===== config.mk =====
export PLATFORM = asap7
export DESIGN_NAME = conv_patch_scheduler
export DESIGN_NICKNAME = d
export VERILOG_FILES = /design/src/rtl/conv_patch_scheduler_pkg.sv /design/src/rtl/conv_patch_scheduler_div.sv /design/src/rtl/conv_patch_scheduler.sv
export SDC_FILE = /design/constraint.sdc
export NUM_CORES = 1
export LEC_CHECK = 0
export BUFFER_PORTS_ARGS = -buffer_cell BUFx4_ASAP7_75t_R
export CAP_MARGIN = 25
export CORE_UTILIZATION = 32
export CORNER = TC
export DETAILED_ROUTE_END_ITERATION = 6
export SYNTH_ARGS = -nofsm -noshare
export SYNTH_HDL_FRONTEND = slang
export SYNTH_HIERARCHICAL = 1
export SYNTH_MINIMUM_KEEP_SIZE = 0
export SYNTH_SLANG_ARGS = --single-unit

===== constraint.sdc =====
# times in ps, capacitances in fF
create_clock -name clk -period 460 [get_ports clk]
set_input_delay 23 -clock clk [delete_from_list [all_inputs] [get_ports clk]]
set_output_delay 23 -clock clk [all_outputs]
set_load 0.5 [all_outputs]

===== src/rtl/conv_patch_scheduler_pkg.sv =====
// Shared types and constants for the convolutional patch scheduler.
// The legality predicate lives here so that the top and any future users agree on what a legal frame configuration is.
package conv_patch_scheduler_pkg;

    typedef enum logic [2:0] {
        S_IDLE,
        S_CFG,
        S_ISSUE,
        S_SETTLE,
        S_PRESENT,
        S_ADVANCE,
        S_FIN
    } state_t;

    localparam logic [2:0] PATCH_3  = 3'd3;
    localparam logic [2:0] PATCH_5  = 3'd5;
    localparam logic [2:0] PATCH_7  = 3'd7;
    localparam logic [5:0] MAX_ROWS = 6'd63;

    function automatic logic cfg_illegal(input logic [2:0] stride, input logic [2:0] patch_size);
        return (stride == 3'd0) || !(patch_size inside {PATCH_3, PATCH_5, PATCH_7});
    endfunction

endpackage


===== src/rtl/conv_patch_scheduler_div.sv =====
// x_count_div: restoring subtract divider that gives the number of extra x positions in a row.
// One subtraction per cycle. done pulses in the same cycle the final quotient becomes visible.
module x_count_div (
    input  logic       clk,
    input  logic       rst,
    input  logic       start,
    input  logic [4:0] dividend,
    input  logic [2:0] divisor,
    output logic [4:0] quotient,
    output logic       done
);

    logic       running;
    logic [4:0] rem;
    logic [4:0] div_ext;
    logic [4:0] rem_sub;

    assign div_ext = {2'b00, divisor};
    assign rem_sub = rem - div_ext;

    // NOTE: sequential state uses non-blocking assignments only, so every flop samples pre-edge values.
    always_ff @(posedge clk) begin
        if (rst) begin
            running  <= 1'b0;
            rem      <= 5'd0;
            quotient <= 5'd0;
            done     <= 1'b0;
        end else begin
            done <= 1'b0;
            if (start) begin
                running  <= 1'b1;
                rem      <= dividend;
                quotient <= 5'd0;
            end else if (running) begin
                if (rem >= div_ext) begin
                    rem      <= rem_sub;
                    quotient <= quotient + 5'd1;
                    // Finish on the last useful subtraction to save a cycle.
                    if (rem_sub < div_ext) begin
                        running <= 1'b0;
                        done    <= 1'b1;
                    end
                end else begin
                    running <= 1'b0;
                    done    <= 1'b1;
                end
            end
        end
    end

endmodule


===== src/rtl/conv_patch_scheduler.sv =====
// Frame sequencer for the patch y-address generator.
// It steps k (inner) and cycle_counts (outer), waits out the generator latency, and offers each settled patch over valid/ready.
module conv_patch_scheduler
    import conv_patch_scheduler_pkg::*;
#(
    parameter int WIDTH  = 28,
    parameter int HEIGHT = 28,
    parameter int AG_LAT = 3,
    parameter int MAX_X  = 8
) (
    input  logic              clk,
    input  logic              rst,
    input  logic              start,
    output logic              start_ready,
    input  logic [2:0]        cfg_stride,
    input  logic [2:0]        cfg_patch_size,
    input  logic              abort,
    output logic              ag_en,
    output logic [5:0]        ag_cycle_counts,
    output logic [2:0]        ag_stride,
    output logic [2:0]        ag_patch_size,
    output logic [2:0]        ag_k,
    input  logic [HEIGHT-1:0] ag_y1,
    input  logic              ag_done,
    output logic              patch_valid,
    input  logic              patch_ready,
    output logic [HEIGHT-1:0] patch_y,
    output logic [2:0]        patch_k,
    output logic [9:0]        patch_idx,
    output logic              frame_done,
    output logic              cfg_err,
    output logic              busy
);

    localparam int SETTLE_W = $clog2(AG_LAT + 1);

    state_t              state, state_n;
    logic [2:0]          stride_q, psize_q, k;
    logic [5:0]          rows;
    logic [9:0]          idx;
    logic [3:0]          num_x, num_x_calc;
    logic [SETTLE_W-1:0] settle_cnt;
    logic                last_row, cfg_err_q, k_last, row_last, start_legal;
    logic [HEIGHT-1:0]   y_q;
    logic                div_start, div_done;
    logic [4:0]          div_q;

    assign start_legal = start && !cfg_illegal(cfg_stride, cfg_patch_size);
    assign div_start   = (state == S_IDLE) && start_legal;
    assign k_last      = ({1'b0, k} == (num_x - 4'd1));
    assign row_last    = last_row || (rows == MAX_ROWS);
    assign num_x_calc  = (div_q >= 5'(MAX_X - 1)) ? 4'(MAX_X) : 4'(div_q + 5'd1);

    x_count_div u_div (
        .clk      (clk),
        .rst      (rst),
        .start    (div_start),
        .dividend (5'(WIDTH) - {2'b00, cfg_patch_size}),
        .divisor  (cfg_stride),
        .quotient (div_q),
        .done     (div_done)
    );

    always_ff @(posedge clk) begin
        if (rst) state <= S_IDLE;
        else     state <= state_n;
    end

    // NOTE: every signal written here gets a default first, so no path can infer a latch.
    always_comb begin
        state_n     = state;
        start_ready = 1'b0;
        busy        = 1'b1;
        ag_en       = 1'b0;
        patch_valid = 1'b0;
        frame_done  = 1'b0;
        case (state)
            S_IDLE: begin
                start_ready = 1'b1;
                busy        = 1'b0;
                if (start_legal) state_n = S_CFG;
            end
            S_CFG:     if (div_done) state_n = S_ISSUE;
            S_ISSUE: begin
                ag_en   = 1'b1;
                state_n = S_SETTLE;
            end
            S_SETTLE: begin
                ag_en = 1'b1;
                if (settle_cnt == '0) state_n = S_PRESENT;
            end
            S_PRESENT: begin
                ag_en       = 1'b1;
                patch_valid = 1'b1;
                if (patch_ready) state_n = S_ADVANCE;
            end
            S_ADVANCE: begin
                ag_en   = 1'b1;
                state_n = (k_last && row_last) ? S_FIN : S_ISSUE;
            end
            S_FIN: begin
                frame_done = 1'b1;
                state_n    = S_IDLE;
            end
            default: state_n = S_IDLE;
        endcase
        // Abort wins over everything, including a same-cycle handshake.
        if (abort && (state != S_IDLE) && (state != S_FIN)) state_n = S_FIN;
    end

    always_ff @(posedge clk) begin
        if (rst) begin
            stride_q   <= 3'd0;
            psize_q    <= 3'd0;
            k          <= 3'd0;
            rows       <= 6'd0;
            idx        <= 10'd0;
            num_x      <= 4'd0;
            settle_cnt <= '0;
            last_row   <= 1'b0;
            y_q        <= '0;
            cfg_err_q  <= 1'b0;
        end else begin
            cfg_err_q <= 1'b0;
            case (state)
                S_IDLE: if (start) begin
                    stride_q  <= cfg_stride;
                    psize_q   <= cfg_patch_size;
                    cfg_err_q <= !start_legal;
                end
                S_CFG: if (div_done) begin
                    num_x <= num_x_calc;
                    k     <= 3'd0;
                    rows  <= 6'd1;
                    idx   <= 10'd0;
                end
                S_ISSUE: settle_cnt <= SETTLE_W'(AG_LAT);
                S_SETTLE: begin
                    if (settle_cnt == '0) begin
                        y_q      <= ag_y1;
                        last_row <= ag_done;
                    end else begin
                        settle_cnt <= settle_cnt - SETTLE_W'(1);
                    end
                end
                S_PRESENT: if (patch_ready && !abort) idx <= idx + 10'd1;
                S_ADVANCE: if (!abort) begin
                    if (!k_last) begin
                        k <= k + 3'd1;
                    end else begin
                        k <= 3'd0;
                        if (!row_last) rows <= rows + 6'd1;
                    end
                end
                default: ;
            endcase
        end
    end

    assign ag_cycle_counts = rows;
    assign ag_stride       = stride_q;
    assign ag_patch_size   = psize_q;
    assign ag_k            = k;
    assign patch_y         = y_q;
    assign patch_k         = k;
    assign patch_idx       = idx;
    assign cfg_err         = cfg_err_q;

endmodule


==> impl_metrics.yaml, run 1 <==
finish:
  fill_cells: 928
  final_common_cell: "BUFx4"
  syn2layout_area_growth_pct: 26.4
  final_cell_mix: "BUFx4, INVx1, DFFHQNx1"
  drive_gt1_share_pct: 40.6
  design_area_um2: 76.8
  num_antenna_cells: 0
  fin_nets: 668
global_route:
  grt_pass1_wl_um: 2170
  grt_overflow: 0
  track_usage_pct: 6.66
  grt_pass1_vias: 4815
  grt_max_degree: 59
clock_network:
  cts_buffers: 9
  insertion_delay_ps: 64
  cts_sinks: 76
  clockRootBuffer: "BUFx4"
  clkTransAtPathRegs_ps: 24
  h-tree-depth: 3
  cts_tree: "done"
  clk_path_buf_depth: 2
min_path:
  worstHoldPathType: "primary input to register"
  hp-start: "abort"
route:
  wl_m2_um: 491
  wl_m3_um: 665
  via_per_inst: 6.70
  antenna_left: 0
  wl_m4_um: 89
  num_vias: 4888
  drt_iter0_drc: 128
  top_layer_used: "M5"
  dr.pass1.iters: 4
  drcViolationCount: 0
  wl_um: 1330
  post_drt_wl_per_cell_um: 1.82
yosys:
  synth_top_area_share_pct: 36.5
  synth.net_count: 544
  synthCells: 502
  synthTopCellsByArea: "DFFHQNx1, OA211x2, NAND2x1"
  synth_top_area_cell: "DFFHQNx1"
  ys_warn_count: 33
  synth_seq_cells: 76
  ys_types: 39
  yosysSeqAreaShare_pct: 36.5
  synth_area_per_cell_um2: 0.121
  synth_area_um2: 60.7
timing:
  finalSetupViolCount: 0
  period_needed_ps: 341
  min_period_over_period_pct: 74.1
  finalMaxSlewViolations: 0
  finalHoldViolations: 0
  final.setup.tns_ps: 0
  rsz0062_at_grt: "false"
  max_slew.worst_pin.slew_ps: 161
  fmax_ghz: 2.93
  maxSlewHeadroom_pct: 49.7
  clock_skew_ps: 3.65
floorplanning:
  die_w_um: 15.8
  start_util_pct: 32.8
  num_rows: 50
  dieHeight_um: 15.8
  coreArea_um2: 185
  ioPinCount: 102
  dieArea_um2: 249
worst_setup_path:
  cp-end-kind: "register"
  r2r_start: "state[2]"
  crit_type: "register to register"
  critPathRequiredTime_ps: 513
  start_kind: "register"
  startpoint: "state[2]"
  rrSetupSlack_ps: 119
  crit_fanout: 15
  critPathArrivalTime_ps: 393
pwr:
  p_leak_nw: 77.0
  vdd_ir_drop_max_uv: 2050
  power.total_uw: 641
  p_per_area_nw_per_um2: 8350
placement:
  placed_area_um2: 72.2
  gp_congestion: 0.559
  dp_hpwl_um: 981
  port_buffers: 101
run:
  maxCapViolCount: 0
run_status:
  outcome: "complete, no violations"
sequential cells by signal, indices dropped and copies added, names as in the netlist:
| name | cells |
|---|---|
| num_x | 4 |
| patch_y | 28 |
| ag_cycle_counts | 6 |
| state | 3 |
| last_row | 1 |
| ag_patch_size | 3 |
| u_div/done | 1 |
| ag_k | 3 |
| u_div/running | 1 |
| u_div/rem | 5 |
| patch_idx | 10 |
| settle_cnt | 2 |
| u_div/quotient | 5 |
| cfg_err | 1 |
| ag_stride | 3 |
layout make-up:
| cell class | count | area [um2] | area share [%] |
|---|---|---|---|
| Tie cell | 1 | 0.0437 | 0.0570 |
| Timing Repair Buffer | 140 | 13.3 | 17.3 |
| Multi-Input combinational cell | 309 | 32.4 | 42.2 |
| Clock inverter | 1 | 0.117 | 0.152 |
| Clock buffer | 14 | 1.87 | 2.43 |
| Inverter | 89 | 3.98 | 5.19 |
| Sequential cell | 76 | 22.2 | 28.9 |
| Tap cell | 100 | 2.92 | 3.80 |
power breakdown:
group | switching [mW] | internal, mW | total (mW)
clock | 0.0702 | 0.0774 | 0.148
sequential | 0.0291 | 0.242 | 0.271
combinational | 0.0999 | 0.122 | 0.222
total | 0.199 | 0.442 | 0.641
cell families after synthesis:
logic type | Yosys count | synth area share, %
other cells | 1 | 0.0720
buf+inv | 116 | 10.0
simple gates | 163 | 25.0
flops | 76 | 36.5
fa+ha+maj | 6 | 1.54
compound gates | 132 | 24.8
xor+xnor | 8 | 2.11
metal layers:
metal	vias up	GRT usage [%]
M1	1972	-
M2	2584	13.9
M3	243	13.4
M4	89	1.86
M5	0	3.27
M6	0	0
M7	-	0
timing repair:
action                    CTS  global route
setup buffers               0             0
gates resized for setup     0             0
hold buffers               36             0
hold endpoints to repair   37             0
Yosys cell counts (all sizes together):
cell / instances
XNOR2: 5
NAND2: 46
DFFHQN: 76
AO21: 29
AOI211: 3
XOR2: 3
AO32: 6
AND4: 10
OAI21: 10
OA33: 1
AOI21: 13
OA21: 14
OR5: 2
MAJ: 4
INV: 89
BUF: 27
FA: 2
AO221: 1
OAI22: 1
OA31: 1
AND5: 4
OR2: 5
AO31: 1
AND2: 9
AND3: 21
AOI221: 1
OA211: 50
AO211: 1
TIEHI: 1
OR4: 16
NAND3: 4
OR3: 31
NOR2: 15
final timing paths:
kind / to / cells past startpoint
worst min-delay path: state[2] / 3
worst max-delay path: ag_cycle_counts[3] / 5
worst min register to register: u_div/quotient[3] / 1
worst max register to register: ag_cycle_counts[3] / 5
stage by stage:
step / utilization, % / worst slack, ps / hold slack (ps) / cells
2_1_floorplan: - / 121 / 41.1 / 502
3_3_place_gp: 39.0 / 127 / 56.6 / 679
3_5_place_dp: 39.0 / 121 / 58.0 / 679
4_1_cts: 41.5 / 122 / 2.18 / 730
5_1_grt: 41.5 / 106 / 2.24 / 730
6_report: 41.5 / 119 / 5.80 / 730
worst max-delay path: stages, from the launching register on:
cell and delay (ps):
DFFHQNx1 103, INVx1 59, AND3x1 73, AND5x1 50, AND3x1 26, OR3x1 16
Note: power is estimated with default switching activity, not from simulation.
==> run 2, diff against run 1 <==
==> constraint.sdc (replaced) <==
# times in ps, capacitances in fF
create_clock -name clk -period 333 [get_ports clk]
set_input_delay 16.65 -clock clk [delete_from_list [all_inputs] [get_ports clk]]
set_output_delay 16.65 -clock clk [all_outputs]
set_load 0.5 [all_outputs]
==> run 2 against run 1 <==
  * Clock power up 52%
  * Die area unchanged
  * Count of clock-buffer cells in the layout down 1
  * Power up 43%
  * Largest cell class unchanged
==> impl_metrics.yaml, run 2 (same netlist as run 1, synthesis figures left out) <==
run_status:
  outcome: "complete, no violations"
timing:
  fmax_ghz: 3.25
  clock_skew_ps: 3.61
  finalSetupViolCount: 0
  min_period_over_period_pct: 92.3
  max_slew.worst_pin.slew_ps: 108
  rsz0062_at_grt: "false"
  maxSlewHeadroom_pct: 66.4
  finalHoldViolations: 0
  whs_ps: 4.25
  final.setup.tns_ps: 0
  period_needed_ps: 307
  finalMaxSlewViolations: 0
global_route:
  grt_overflow: 0
  grt_pass1_wl_um: 2190
  track_usage_pct: 6.75
  grt_max_degree: 59
  grt_pass1_vias: 4838
pwr:
  power.total_uw: 919
  vdd_ir_drop_max_uv: 2960
  p_per_area_nw_per_um2: 11700
  p_leak_nw: 79.2
worst_setup_path:
  critPathRequiredTime_ps: 386
  critPathArrivalTime_ps: 360
  startpoint: "u_div/rem[0]"
  worstPathCellList: "AND2x2 > FAx1 > FAx1 > INVx1 > OA211x2 > AO221x1 > AND3x1 > OA211x2"
  reg2reg_to: "u_div/done"
  crit_slowest_cell: "DFFHQNx1"
  r2r_start: "u_div/rem[0]"
  r2r_cells: 8
  crit_type: "register to register"
  crit_fanout: 3
  cp-end-kind: "register"
  cpPeakStageDelay_ps: 55
  crit_end: "u_div/done"
  rrSetupSlack_ps: 26
  start_kind: "register"
route:
  dr.pass1.iters: 4
  drcViolationCount: 0
  via_per_inst: 6.75
  num_vias: 5052
  drt_iter0_drc: 111
  antenna_left: 0
  wl_um: 1370
  post_drt_wl_per_cell_um: 1.83
floorplanning:
  dieHeight_um: 15.8
  die_w_um: 15.8
  num_rows: 50
  ioPinCount: 102
  start_util_pct: 32.8
  coreArea_um2: 185
  dieArea_um2: 249
clock_network:
  cts_sinks: 76
  clockRootBuffer: "BUFx4"
  h-tree-depth: 3
  clk_path_buf_depth: 2
  cts_buffers: 9
  cts_tree: "done"
  insertion_delay_ps: 64
  clkTransAtPathRegs_ps: 27
finish:
  largest_reg_flops: 28
  syn2layout_area_growth_pct: 29.2
  fill_cells: 947
  num_antenna_cells: 0
  final_cells: 748
  drive_gt1_share_pct: 42.4
  final_common_cell: "BUFx4"
  fin_nets: 685
  final_cell_mix: "BUFx4, INVx1, DFFHQNx1"
run:
  maxCapViolCount: 0
placement:
  dp_hpwl_um: 1010
  dpl.cell_count: 688
  port_buffers: 101
  gp_congestion: 0.568
min_path:
  worstHoldPathType: "primary input to register"
-- run 2: power by group --
part           switching (mW)  total (mW)  internal (mW)
Combinational           0.149       0.326          0.177
Sequential             0.0328       0.367          0.334
Clock                   0.104       0.225          0.121
Total                   0.286       0.919          0.633
-- run 2: per-stage QoR --
step	cell area (um2)	utilization, %	setup WS (ps)
floorplan	60.7	-	10.2
finish	78.4	42.3	25.5
global route	78.4	42.3	15.3
global placement	73.0	39.4	32.8
CTS	78.2	42.2	25.1
detailed placement	73.0	39.4	26.1
-- run 2: worst max-delay path, delay by kind of cell (launching register included) --
family,cells,cell delay (ps)
compound gates,3,83
buf+inv,1,25
simple gates,2,58
flops,1,55
fa+ha+maj,2,75
-- run 2: cell type report --
cell class              count  area, um2  share of cell area (%)
clock buffers              13       1.98                    2.53
clock inverters             3      0.262                   0.335
inverters                  89       3.99                    5.09
multi-input cells         309       32.4                    41.4
flip-flops and latches     76       22.2                    28.3
well taps                 100       2.92                    3.72
tie cells                   1     0.0437                  0.0558
repair buffers            157       14.6                    18.7
-- run 2: repair_timing --
| action | in CTS | in global routing |
|---|---|---|
| gates resized for setup | 0 | 0 |
| hold buffers | 41 | 3 |
| setup buffers | 0 | 0 |
| hold endpoints to repair | 42 | 3 |
| endpoints found under the setup margin | 0 | 0 |
-- run 2: worst min-delay path by stage --
stage | end | cells past startpoint | start
4_1_cts | num_x[0] | 3 | rst
3_3_place_gp | cfg_err | 2 | start
3_5_place_dp | cfg_err | 2 | start
6_report | patch_y[8] | 3 | ag_y1[8]
5_1_grt | patch_y[8] | 3 | ag_y1[8]
2_1_floorplan | state[2] | 2 | abort
-- run 2: routing by layer --
layer / routed length, um / up-vias / GRT usage, %
M2: 510 / 2685 / 14.1
M7: 0 / - / 0
M4: 94 / 91 / 1.84
M5: 74 / 0 / 3.06
M3: 692 / 269 / 13.9
M1: - / 2007 / -
M6: 0 / 0 / 0
==> run 3, diff against run 2 <==
--- a/config.mk
+++ b/config.mk
@@ -5,11 +5,12 @@
 export SDC_FILE = /design/constraint.sdc
 export NUM_CORES = 1
 export LEC_CHECK = 0
-export BUFFER_PORTS_ARGS = -buffer_cell BUFx4_ASAP7_75t_R
 export CAP_MARGIN = 25
 export CORE_UTILIZATION = 32
 export CORNER = TC
 export DETAILED_ROUTE_END_ITERATION = 6
+export DONT_BUFFER_PORTS = 1
+export REMOVE_ABC_BUFFERS = 1
 export SYNTH_ARGS = -nofsm -noshare
 export SYNTH_HDL_FRONTEND = slang
 export SYNTH_HIERARCHICAL = 1
==> run 3 against run 2 <==
  * Die area unchanged
  * Routed wire length increased by 2.0%
  * Non-clock buffer count decreased by 31
  * Critical path depth unchanged
  * Register-to-register slack about the same
  * First-iteration DRC count increased by 14%
  * Worst hold slack got worse by 2.2 ps
  * Final cell count decreased by 4.1%
  * Setup slack got worse by 0.71 ps
  * Largest cell class unchanged
  * Highest routed layer unchanged
==> impl_metrics.yaml, run 3 (same netlist as run 1, synthesis figures left out) <==
worst_setup_path:
  cp-end-kind: "register"
  reg2reg_to: "u_div/rem[2]"
  start_kind: "register"
  r2r_cells: 8
  rrSetupSlack_ps: 25
  r2r_start: "u_div/rem[0]"
  crit_type: "register to register"
  critPathArrivalTime_ps: 359
  crit_fanout: 9
  critPathRequiredTime_ps: 384
route:
  antenna_left: 0
  wl_um: 1400
  num_vias: 4910
  drt_iter0_drc: 127
  wl_m4_um: 139
  wl_m2_um: 503
  dr.pass1.iters: 3
  via_per_inst: 6.85
  post_drt_wl_per_cell_um: 1.95
  wl_m3_um: 690
  drcViolationCount: 0
finish:
  final_util_pct: 39.4
  num_antenna_cells: 0
  fill_cells: 913
  fin_nets: 654
  largest_reg_flops: 28
  drive_gt1_share_pct: 39.4
  final_cell_mix: "BUFx2, INVx1, DFFHQNx1"
  syn2layout_area_growth_pct: 20.1
  final_common_cell: "BUFx2"
  seq_area_um2: 22.2
  multiInputGateArea_um2: 32.4
  final_cells: 717
clock_network:
  h-tree-depth: 3
  clk_path_buf_depth: 2
  clkTransAtPathRegs_ps: 25
  cts_sinks: 76
  cts_tree: "done"
  insertion_delay_ps: 65
  clockRootBuffer: "BUFx4"
  cts_buffers: 9
timing:
  finalSetupViolCount: 0
  min_period_over_period_pct: 92.6
  whs_ps: 2.03
  clock_skew_ps: 4.13
  finalHoldViolations: 0
  period_needed_ps: 308
  fmax_ghz: 3.24
  rsz0062_at_grt: "false"
  maxSlewHeadroom_pct: 47.3
  finalMaxSlewViolations: 0
  max_slew.worst_pin.slew_ps: 169
floorplanning:
  ioPinCount: 102
  dieArea_um2: 249
  start_util_pct: 32.8
  coreArea_um2: 185
  dieHeight_um: 15.8
  num_rows: 50
  die_w_um: 15.8
run_status:
  outcome: "complete, no violations"
min_path:
  hold_end: "cfg_err"
  holdPathStages: 4
  worstHoldPathType: "primary input to register"
  hp-start: "cfg_stride[1]"
placement:
  gp_congestion: 0.529
  port_buffers: 0
  dp_hpwl_um: 955
  dpl.cell_count: 587
pwr:
  vdd_ir_drop_max_uv: 2610
  p_per_area_nw_per_um2: 11800
  p_leak_nw: 67.7
global_route:
  grt_overflow: 0
  track_usage_pct: 7.05
  grt_max_degree: 37
  grt_pass1_vias: 4768
  grt_pass1_wl_um: 2260
run:
  maxCapViolCount: 0
run 3: where the power goes:
part / switching [mW] / internal, mW / total, mW
Combinational: 0.149 / 0.142 / 0.291
Sequential: 0.0291 / 0.334 / 0.363
Clock: 0.102 / 0.102 / 0.204
run 3: area by class of cell:
class	count	share of cell area, %
clock buffer	12	2.30
clock inverter	4	0.440
inverter	89	5.46
multi-input combinational	309	44.5
sequential	76	30.4
tap	100	4.00
tie	1	0.0600
timing repair buffer	126	12.9
run 3: timing repair:
item | 4_1_cts | 5_1_grt
hold buffers | 112 | 2
gates resized for setup | 0 | 0
setup buffers | 0 | 0
hold endpoints to repair | 69 | 2
run 3: worst max path at each step:
stage	slack, ps	start	to	depth (start not counted)
finish	25	u_div/rem[0]	u_div/rem[2]	8
global route	17	state[1]	patch_y[19]	7
CTS	28	u_div/rem[0]	u_div/rem[2]	8
detailed placement	28	u_div/rem[0]	u_div/rem[2]	8
global placement	31	u_div/rem[0]	u_div/rem[2]	8
floorplan	-91	state[1]	last_row	4
run 3: critical path: stages, from the launching register on:
cell and delay [ps]:
DFFHQNx1 56, AND2x2 29, FAx1 35, BUFx3 33
INVx1 11, MAJx2 33, AO31x2 35, OR4x1 45
NAND3x1 17
run 3: routing by layer:
layer  vias to the layer above  part of all wire [%]  track usage, %
M7                           -                     0               0
M5                           0                   4.7            2.50
M1                        1946                     -               -
M4                          63                   9.9            3.13
M3                         275                    49            14.5
M2                        2626                    36            14.2
M6                           0                     0               0
run 3: stage by stage:
| step | instance area [um2] | setup WS (ps) | setup TNS [ps] | power (mW) |
|---|---|---|---|---|
| after global placement | 62.6 | 31.2 | 0 | 0.623 |
| after floorplan | 58.6 | -91.3 | -2657 | 0.584 |
| after detailed placement | 62.6 | 27.9 | 0 | 0.627 |
| after CTS | 72.8 | 27.6 | 0 | 0.862 |
| final | 72.9 | 24.8 | 0 | 0.858 |
| after global routing | 72.9 | 17.0 | 0 | 0.891 |
